<file path="config.mk">
export PLATFORM = asap7
export DESIGN_NAME = pulse_sched
export DESIGN_NICKNAME = d
export VERILOG_FILES = /design/src/rtl/pulse_sched.sv
export SDC_FILE = /design/constraint.sdc
export NUM_CORES = 2
export LEC_CHECK = 0
export ABC_AREA = 1
export BUFFER_PORTS_ARGS = -buffer_cell BUFx2_ASAP7_75t_R
export CAP_MARGIN = 20
export CORE_MARGIN = 1
export CORE_UTILIZATION = 68
export CORNER = TC
export DETAILED_ROUTE_END_ITERATION = 10
export GPL_ROUTABILITY_DRIVEN = 0
export PLACE_DENSITY_LB_ADDON = 0.08
export SLEW_MARGIN = 20
export SYNTH_ARGS = -nofsm -noshare
export SYNTH_HDL_FRONTEND = slang
export SYNTH_SLANG_ARGS = --single-unit
</file>
<file path="constraint.sdc">
# times in ps, capacitances in fF
create_clock -name clk -period 1795 [get_ports clk]
set_input_delay 538.5 -clock clk [delete_from_list [all_inputs] [get_ports clk]]
set_output_delay 538.5 -clock clk [all_outputs]
set_load 2 [all_outputs]
</file>
<file path="src/rtl/pulse_sched.sv">
// Multi-channel timed pulse scheduler: per-channel {time, cmd} FIFOs released when qclk reaches the head timestamp.
// Build option: define PULSE_SCHED_LATE_DROP_EN to discard late heads silently instead of issuing them.

module pulse_sched_chan #(
    parameter int DATA_WIDTH  = 32,
    parameter int PULSE_WIDTH = 72,
    parameter int DEPTH       = 8
) (
    input  logic                   clk,
    input  logic                   reset,
    input  logic [DATA_WIDTH-1:0]  qclk,
    input  logic                   flush,
    input  logic                   push,
    input  logic [DATA_WIDTH-1:0]  push_time,
    input  logic [PULSE_WIDTH-1:0] push_cmd,
    output logic                   full,
    output logic                   empty,
    output logic [PULSE_WIDTH-1:0] cmd,
    output logic                   cstrobe,
    output logic                   late_err
);
    localparam int AW = $clog2(DEPTH);

    logic [AW:0]            wr_ptr, rd_ptr;
    logic [DATA_WIDTH-1:0]  time_mem [DEPTH];
    logic [PULSE_WIDTH-1:0] cmd_mem  [DEPTH];
    logic [DATA_WIDTH-1:0]  head_time, diff;
    logic [PULSE_WIDTH-1:0] head_cmd;
    logic                   match, late, pop, issue;

    // Extra pointer MSB separates full from empty when the index bits agree.
    assign empty = (wr_ptr == rd_ptr);
    assign full  = (wr_ptr[AW] != rd_ptr[AW]) && (wr_ptr[AW-1:0] == rd_ptr[AW-1:0]);

    assign head_time = time_mem[rd_ptr[AW-1:0]];
    assign head_cmd  = cmd_mem[rd_ptr[AW-1:0]];

    // Signed modular distance keeps the compare correct across qclk wrap.
    assign diff  = head_time - qclk;
    assign match = !empty && (diff == '0);
    assign late  = !empty && diff[DATA_WIDTH-1];
    assign pop   = match || late;

`ifdef PULSE_SCHED_LATE_DROP_EN
    assign issue = match;
`else
    assign issue = match || late;
`endif

    always_ff @(posedge clk) begin
        if (push) begin
            time_mem[wr_ptr[AW-1:0]] <= push_time;
            cmd_mem[wr_ptr[AW-1:0]]  <= push_cmd;
        end
    end

    always_ff @(posedge clk) begin
        if (reset) begin
            wr_ptr   <= '0;
            rd_ptr   <= '0;
            cmd      <= '0;
            cstrobe  <= 1'b0;
            late_err <= 1'b0;
        end else if (flush) begin
            wr_ptr  <= '0;
            rd_ptr  <= '0;
            cstrobe <= 1'b0;
        end else begin
            if (push)
                wr_ptr <= wr_ptr + (AW+1)'(1);
            if (pop)
                rd_ptr <= rd_ptr + (AW+1)'(1);
            cstrobe <= issue;
            if (issue)
                cmd <= head_cmd;
            if (late)
                late_err <= 1'b1;
        end
    end
endmodule

module pulse_sched #(
    parameter  int DATA_WIDTH  = 32,
    parameter  int PULSE_WIDTH = 72,
    parameter  int N_CHAN      = 4,
    parameter  int DEPTH       = 8,
    localparam int CHAN_W      = (N_CHAN > 1) ? $clog2(N_CHAN) : 1
) (
    input  logic                          clk,
    input  logic                          reset,
    input  logic [DATA_WIDTH-1:0]         qclk,
    input  logic                          flush,
    input  logic                          in_valid,
    output logic                          in_ready,
    input  logic [DATA_WIDTH-1:0]         in_time,
    input  logic [PULSE_WIDTH-1:0]        in_cmd,
    input  logic [CHAN_W-1:0]             in_chan,
    output logic [N_CHAN*PULSE_WIDTH-1:0] cmd_out,
    output logic [N_CHAN-1:0]             cstrobe_out,
    output logic [N_CHAN-1:0]             chan_full,
    output logic [N_CHAN-1:0]             chan_empty,
    output logic [N_CHAN-1:0]             late_err
);
    logic [N_CHAN-1:0][PULSE_WIDTH-1:0] cmd_q;
    logic [N_CHAN-1:0]                  push;
    logic                               sel_full;

    // An unmatched (out-of-range) channel reads as full, so it is never accepted.
    always_comb begin
        sel_full = 1'b1;
        for (int c = 0; c < N_CHAN; c++)
            if (in_chan == CHAN_W'(c))
                sel_full = chan_full[c];
        in_ready = !reset && !flush && !sel_full;
    end

    assign cmd_out = cmd_q;

    for (genvar c = 0; c < N_CHAN; c++) begin : g_chan
        assign push[c] = in_valid && in_ready && (in_chan == CHAN_W'(c));

        pulse_sched_chan #(
            .DATA_WIDTH (DATA_WIDTH),
            .PULSE_WIDTH(PULSE_WIDTH),
            .DEPTH      (DEPTH)
        ) u_chan (
            .clk      (clk),
            .reset    (reset),
            .qclk     (qclk),
            .flush    (flush),
            .push     (push[c]),
            .push_time(in_time),
            .push_cmd (in_cmd),
            .full     (chan_full[c]),
            .empty    (chan_empty[c]),
            .cmd      (cmd_q[c]),
            .cstrobe  (cstrobe_out[c]),
            .late_err (late_err[c])
        );
    end
endmodule

</file>
<file path="asap7_excerpts/config.mk">
# Some lines of asap7/config.mk
# A value set with ?= is a default, which the design's own settings replace.
export DONT_USE_CELLS          = *x1p*_ASAP7* *xp*_ASAP7*
export DONT_USE_CELLS          += SDF* ICG*
export IO_PLACER_H             ?= M4
export IO_PLACER_V             ?= M5
export PLACE_DENSITY ?= 0.60
export MIN_ROUTING_LAYER       ?= M2
export MIN_CLK_ROUTING_LAYER   ?= M4
export MAX_ROUTING_LAYER       ?= M7
</file>
<file path="asap7_excerpts/tech.lef">
# Some lines of asap7/lef/asap7_tech_1x_201209.lef
LAYER M1
  TYPE ROUTING ;
  DIRECTION VERTICAL ;
  PITCH 0.036 ;
  WIDTH 0.018 ;
END M1
LAYER M2
  TYPE ROUTING ;
  DIRECTION HORIZONTAL ;
  WIDTH 0.018 ;
  PITCH 0.045 0.036 ;
END M2
LAYER M3
  TYPE ROUTING ;
  DIRECTION VERTICAL ;
  PITCH 0.036 ;
  WIDTH 0.018 ;
END M3
LAYER M4
  TYPE ROUTING ;
  DIRECTION HORIZONTAL ;
  PITCH 0.048 ;
  WIDTH 0.024 ;
END M4
LAYER M5
  TYPE ROUTING ;
  DIRECTION VERTICAL ;
  PITCH 0.048 ;
  WIDTH 0.024 ;
END M5
LAYER M6
  TYPE ROUTING ;
  DIRECTION HORIZONTAL ;
  PITCH 0.064 ;
  WIDTH 0.032 ;
END M6
LAYER M7
  TYPE ROUTING ;
  DIRECTION VERTICAL ;
  PITCH 0.064 ;
  WIDTH 0.032 ;
  TYPE ROUTING ;
  DIRECTION VERTICAL ;
END M7
# Some lines of asap7/lef/asap7sc7p5t_28_R_1x_220121a.lef
SITE asap7sc7p5t
  CLASS CORE ;
  SIZE 0.054 BY 0.270 ;
END asap7sc7p5t
</file>
<file path="asap7_excerpts/setRC.tcl">
# Some lines of asap7/setRC.tcl
# kohm/um and fF/um, for estimates until the routed wires are extracted.
set_layer_rc -layer M2 -resistance 4.62311E-02 -capacitance 1.84542E-01
set_layer_rc -layer M3 -resistance 3.63251E-02 -capacitance 1.53955E-01
set_layer_rc -layer M4 -resistance 2.03083E-02 -capacitance 1.89434E-01
set_layer_rc -layer M5 -resistance 1.93005E-02 -capacitance 1.71593E-01
set_layer_rc -layer M6 -resistance 1.18619E-02 -capacitance 1.76146E-01
set_layer_rc -layer M7 -resistance 1.25311E-02 -capacitance 1.47030E-01
set_wire_rc -signal -resistance 3.23151E-02 -capacitance 1.73323E-01
set_wire_rc -clock -resistance 5.13971E-02 -capacitance 1.44549E-01
</file>
<file path="asap7_excerpts/cells.lib">
/* An excerpt, not the whole library; the values are those that the flow read. Cells: for some kinds
   of gate, the type with the most total area after synthesis. Some cells of the worst setup path
   after synthesis are included. Delay tables are given for some arcs of that path, cut to the rows
   and columns near its slews and loads. Units and nominal conditions, the same in each file, are
   given once. Everything else is left out. */
/* asap7/lib/NLDM/asap7sc7p5t_AO_RVT_TT_nldm_211120.lib.gz */
library (asap7sc7p5t_AO_RVT_TT_nldm_211120) {
  delay_model : table_lookup;
  capacitive_load_unit (1,ff);
  leakage_power_unit : "1pW";
  time_unit : "1ps";
  voltage_unit : "1V";
  nom_temperature : 25;
  nom_voltage : 0.7;
  operating_conditions (PVT_0P7V_25C) {
    process : 1;
    temperature : 25;
    voltage : 0.7;
  }
  cell (AO21x1_ASAP7_75t_R) {
    area : 0.08748;
    leakage_power () {
      value : 121.333;
    }
    pin (Y) {
      direction : output;
      function : "(A1 * A2) + (B)";
      max_capacitance : 46.08;
    }
    pin (A1) {
      direction : input;
      capacitance : 0.556025;
      rise_capacitance : 0.556025;
      fall_capacitance : 0.547479;
    }
    pin (A2) {
      direction : input;
      capacitance : 0.57002;
      rise_capacitance : 0.57002;
      fall_capacitance : 0.56961;
    }
    pin (B) {
      direction : input;
      capacitance : 0.570737;
      rise_capacitance : 0.56451;
      fall_capacitance : 0.570737;
    }
  }
}
/* asap7/lib/NLDM/asap7sc7p5t_INVBUF_RVT_TT_nldm_220122.lib.gz */
library (asap7sc7p5t_INVBUF_RVT_TT_nldm_211120) {
  lu_table_template (delay_template_7x7_x1) {
    variable_1 : input_net_transition;
    variable_2 : total_output_net_capacitance;
  }
  cell (BUFx2_ASAP7_75t_R) {
    area : 0.0729;
    leakage_power () {
      value : 136.426;
    }
    pin (Y) {
      direction : output;
      function : "A";
      max_capacitance : 92.16;
      timing () {
        related_pin : "A";
        timing_sense : positive_unate;
        timing_type : combinational;
        cell_fall (delay_template_7x7_x1) {
          index_1 ("5, 10");
          index_2 ("1.44, 2.88, 5.76");
          values ( \
            "18.469, 21.5177, 26.7805", \
            "20.1543, 23.2247, 28.4881" \
          );
        }
      }
    }
    pin (A) {
      direction : input;
      capacitance : 0.534279;
      rise_capacitance : 0.534279;
      fall_capacitance : 0.53423;
    }
  }
}
/* asap7/lib/NLDM/asap7sc7p5t_OA_RVT_TT_nldm_211120.lib.gz */
library (asap7sc7p5t_OA_RVT_TT_nldm_211120) {
  cell (OAI21x1_ASAP7_75t_R) {
    area : 0.11664;
    leakage_power () {
      value : 140.085;
    }
    pin (Y) {
      direction : output;
      function : "(!A1 * !A2) + (!B)";
      max_capacitance : 46.08;
    }
    pin (A1) {
      direction : input;
      capacitance : 1.1124;
      rise_capacitance : 1.1124;
      fall_capacitance : 1.09705;
    }
    pin (A2) {
      direction : input;
      capacitance : 0.952497;
      rise_capacitance : 0.952497;
      fall_capacitance : 0.952422;
    }
    pin (B) {
      direction : input;
      capacitance : 1.25069;
      rise_capacitance : 1.24855;
      fall_capacitance : 1.25069;
    }
  }
}
/* asap7/lib/NLDM/asap7sc7p5t_SEQ_RVT_TT_nldm_220123.lib */
library (asap7sc7p5t_SEQ_RVT_TT_nldm_220123) {
  cell (DFFHQNx1_ASAP7_75t_R) {
    area : 0.2916;
    leakage_power () {
      value : 229.737;
    }
    pin (QN) {
      direction : output;
      function : "IQN";
      max_capacitance : 46.08;
    }
    pin (CLK) {
      direction : input;
      capacitance : 0.474736;
      rise_capacitance : 0.474467;
      fall_capacitance : 0.474736;
    }
    pin (D) {
      direction : input;
      capacitance : 0.558822;
      rise_capacitance : 0.558822;
      fall_capacitance : 0.555706;
    }
    ff (IQN,IQNN) {
      clocked_on : "CLK";
      next_state : "!D";
    }
  }
}
/* asap7/lib/NLDM/asap7sc7p5t_SIMPLE_RVT_TT_nldm_211120.lib.gz */
library (asap7sc7p5t_SIMPLE_RVT_TT_nldm_211120) {
  lu_table_template (delay_template_7x7_x1) {
    variable_1 : input_net_transition;
    variable_2 : total_output_net_capacitance;
  }
  cell (AND5x1_ASAP7_75t_R) {
    area : 0.11664;
    pin (Y) {
      direction : output;
      function : "(A * B * C * D * E)";
      max_capacitance : 368.64;
      timing () {
        related_pin : "A";
        timing_sense : positive_unate;
        timing_type : combinational;
        cell_rise (delay_template_7x7_x1) {
          index_1 ("10, 20, 40");
          index_2 ("5.76, 11.52");
          values ( \
            "56.1739, 79.6921", \
            "58.4816, 82.0331", \
            "63.8205, 87.3879" \
          );
        }
      }
    }
    pin (A) {
      direction : input;
      capacitance : 0.515454;
      rise_capacitance : 0.513543;
      fall_capacitance : 0.515454;
    }
    pin (B) {
      direction : input;
      capacitance : 0.467662;
      rise_capacitance : 0.467662;
      fall_capacitance : 0.45698;
    }
    pin (C) {
      direction : input;
      capacitance : 0.466734;
      rise_capacitance : 0.466734;
      fall_capacitance : 0.454886;
    }
    pin (D) {
      direction : input;
      capacitance : 0.468173;
      rise_capacitance : 0.468173;
      fall_capacitance : 0.455267;
    }
    pin (E) {
      direction : input;
      capacitance : 0.505024;
      rise_capacitance : 0.505024;
      fall_capacitance : 0.491115;
    }
  }
  cell (NOR2x1_ASAP7_75t_R) {
    area : 0.08748;
    leakage_power () {
      value : 82.0628;
    }
    pin (Y) {
      direction : output;
      function : "(!A * !B)";
      max_capacitance : 46.08;
      timing () {
        related_pin : "B";
        timing_sense : negative_unate;
        timing_type : combinational;
        cell_rise (delay_template_7x7_x1) {
          index_1 ("20, 40, 80");
          index_2 ("2.88, 5.76");
          values ( \
            "21.623, 32.8967", \
            "27.8606, 39.4473", \
            "36.3008, 51.8688" \
          );
        }
      }
    }
    pin (A) {
      direction : input;
      capacitance : 1.00136;
      rise_capacitance : 0.963743;
      fall_capacitance : 1.00136;
    }
    pin (B) {
      direction : input;
      capacitance : 1.01718;
      rise_capacitance : 1.01718;
      fall_capacitance : 1.01471;
    }
  }
}
</file>
### The excerpt's cells in the synthesized netlist

Cells by type
* DFFHQNx1: count 3668, area 1069.589 µm²
* AO21x1: count 5200, area 454.896 µm²
* NOR2x1: count 4352, area 380.713 µm²
* OAI21x1: count 1313, area 153.148 µm²
* BUFx2: count 1663, area 121.233 µm²
* AND5x1: count 1, area 0.117 µm²
* types not in the excerpt (32): count 6021, area 578.272 µm²
* total: count 22218, area 2757.967 µm²

### Slew, load and delay along the worst setup path after synthesis

Ideal clock, no wire load.

* kind: in2out
* input arrival: 538.5 ps

Arc by arc
* BUFx2: pins A -> Y, transitions fall -> fall, input transition 0.0 ps, fanout 5, load 5.02 fF, cell delay 23.7 ps, arrival at the output 562.2 ps
* NOR2x1: pins B -> Y, transitions fall -> rise, input transition 21.2 ps, fanout 7, load 3.92 fF, cell delay 26.1 ps, arrival at the output 588.3 ps
* AND5x1: pins A -> Y, transitions rise -> rise, input transition 39.2 ps, fanout 2, load 2.99 fF, cell delay 52.3 ps, arrival at the output 640.6 ps

* data arrival time: 640.6 ps
* data required time: 1256.5 ps
* path slack: 615.9 ps

==> flow_summary.yaml <==
placement:
  io_buffers: 446
  dp.cells: 21670
  post_dp_cell_area_um2: 2690
  dpl.hpwl_um: 41900
  pre_cts_slack_ps: 518
die:
  die_area_um2: 4310
  die_y_um: 65.7
  rows: 235
  die_x_um: 65.7
  pin_count: 447
  start_util: 0.683
  coreArea_um2: 4040
clocking:
  ctsRootBufferMaster: "BUFx16f"
  insertion_delay_ps: 136
  h-tree-depth: 4
  path_clk_slew_ps: 20
  post-cts-setup-buffers: 0
  cts_sinks: 3668
  cts_tree: "done"
  cts-hold-fix-buffers: 0
  cts_resized: 0
  cts_buffers: 195
  clk_path_buf_depth: 4
synth:
  ys_seq_area_frac: 0.388
  synth_warnings: 1
  synthFlopType: "DFFHQNx1"
  yosysTopAreaCell: "DFFHQNx1"
  postSynthAreaPerCell_um2: 0.124
  synth-async-reset-ratio: 0
  synthCells: 22218
  synth-seq-cells: 3668
  synthDistinctLibCells: 38
  syn_nets: 22360
  synthTopCellsByArea: "DFFHQNx1 39%, AO21x1 16%, NOR2x1 14%"
  syn_area_um2: 2760
  synth_top_area_share: 0.388
route:
  wl_per_cell_um: 2.98
  wl_m2_um: 22600
  via_count: 187125
  drc: 0
  routed-wl-m4_um: 8120
  routed_wirelength_um: 65700
  final_antenna_net_count: 0
  drt_iter0_markers: 3823
  dr.pass1.iters: 6
  viasPerCell: 8.48
  m3_length_um: 32700
global_route:
  grt.overflow.total: 0
  grtUsagem4: 0.0425
  m2_usage: 0.403
  grt_max_degree: 171
  grt_use_m3: 0.373
  top_usage_layer: "M2"
  grt_pass1_vias: 162575
  grt_pass1_wl_um: 96200
  grtUsageTotal: 0.176
timing:
  fmax_mhz: 787
  final_hold_viol_count: 0
  finalSetupViolations: 0
  relSlewSlack: -0.0616
  timing.setup.tns_ps: 0
  grt_setup_unrepaired: "no"
  period_share: 0.708
  worst_pin_slew_ps: 340
  fin_worst_skew_ps: 18.4
  setup_slack_ps: 524
  finalMaxSlewViolations: 47
  period_needed_ps: 1271
finish:
  final_util: 0.698
  layout_commonest_cell: "AO21x1"
  most-common-layout-cells: "5200 x AO21x1, 4352 x NOR2x1, 3646 x DFFHQNx1"
  drive_gt1_frac: 0.0846
  stdcell_area_um2: 2820
  final_cell_count_no_fill: 22066
  nNetsFinal: 21353
  synthToLayoutAreaGrowth_pct: 2.16
  antennaDiodeCount: 0
critical_path:
  crit_arrival_ps: 733
  crit_type: "in2out"
  cp-end-kind: "output port"
  critPathMaxFanout: 16
  crit_required_ps: 1257
  start_kind: "input port"
power:
  powerDensity_nw_per_um2: 2140
  ir_worst_vdd_mv: 1.68
  p_leak_nw: 2650
worst_hold_path:
  hp-class: "reg2reg"
run:
  cap_violations: 0
outcome:
  violations: "slew limit"
  status: "finished, violations left"
==> final timing paths <==
kind / startpoint / endpoint / slack (ps) / cells past startpoint
max: flush / in_ready / 524 / 5
min: g_chan[2].u_chan.cmd[3]$_SDFFE_PP0P_ / g_chan[2].u_chan.cmd[3]$_SDFFE_PP0P_ / 63 / 3
max reg2reg: flip-flop / g_chan[0].u_chan.cmd[29]$_SDFFE_PP0P_ / 671 / 22
min reg2reg: g_chan[2].u_chan.cmd[3]$_SDFFE_PP0P_ / g_chan[2].u_chan.cmd[3]$_SDFFE_PP0P_ / 63 / 3
==> state kept, by name (all words and copies together), names as in the netlist, named ones only <==
name	cells
g_chan.u_chan.cmd	288
g_chan.u_chan.late_err	4
g_chan.u_chan.cstrobe	4
g_chan.u_chan.wr_ptr	16
g_chan.u_chan.time_mem	1024
g_chan.u_chan.cmd_mem	2304
g_chan.u_chan.rd_ptr	16
==> synth_stat cells (17+ instances only) <==
library cell and count:
AND3x1 59, NAND3x1 477, OR3x1 17, AO21x1 5200
BUFx4f 36, OR2x2 147, AND2x2 146, DFFHQNx1 3668
NOR3x1 71, NOR2x1 4352, NAND2x2 23, OAI21x1 1313
BUFx6f 67, NAND2x1 1184, BUFx5 32, BUFx3 100
AOI21x1 1390, INVx1 1550, BUFx2 1663, OA21x2 187
XOR2x2 163, AO22x1 288
==> critical path: stages <==
cell and delay (ps):
BUFx2 30, NOR2x1 17, BUFx3 35, AND5x1 64, BUFx2 33
==> power by group <==
part           internal [mW]  switching, mW
sequential              2.56         0.0684
clock                   1.30          0.872
combinational          0.463          0.759
total                   4.32           1.70
==> final cells by class <==
cell class / instances / area [um^2]
Tap cell: 707 / 20.6
Clock inverter: 34 / 5.42
Timing Repair Buffer: 715 / 79.9
Clock buffer: 311 / 104
Multi-Input combinational cell: 15061 / 1470
Sequential cell: 3668 / 1070
Inverter: 1570 / 69.9
Fill cell: 21346 / 1220
==> cell families after synthesis <==
| kind of cell | after synthesis | share of synthesized area |
|---|---|---|
| buf+inv | 3489 | 0.0802 |
| xor+xnor | 179 | 0.0104 |
| flops | 3668 | 0.388 |
| fa+ha+maj | 5 | 0.000238 |
| compound gates | 8386 | 0.300 |
| simple gates | 6491 | 0.221 |
==> metrics by stage <==
step | power, mW | hold WS, ps
global placement | 3.91 | 63.1
finish | 6.02 | 63.1
global route | 6.13 | 65.3
floorplan | 3.80 | 68.4
CTS | 6.01 | 63.3
detailed placement | 3.91 | 63.2
==> metal layers <==
layer  part of all wire  vias to the layer above
M4                 0.12                     1188
M6              0.00097                        4
M2                 0.34                   103212
M3                 0.50                    12063
M5                0.033                       23
M1                    -                    70635
M7             0.000091                        -
No activity file was read; power rests on OpenSTA's default activity.
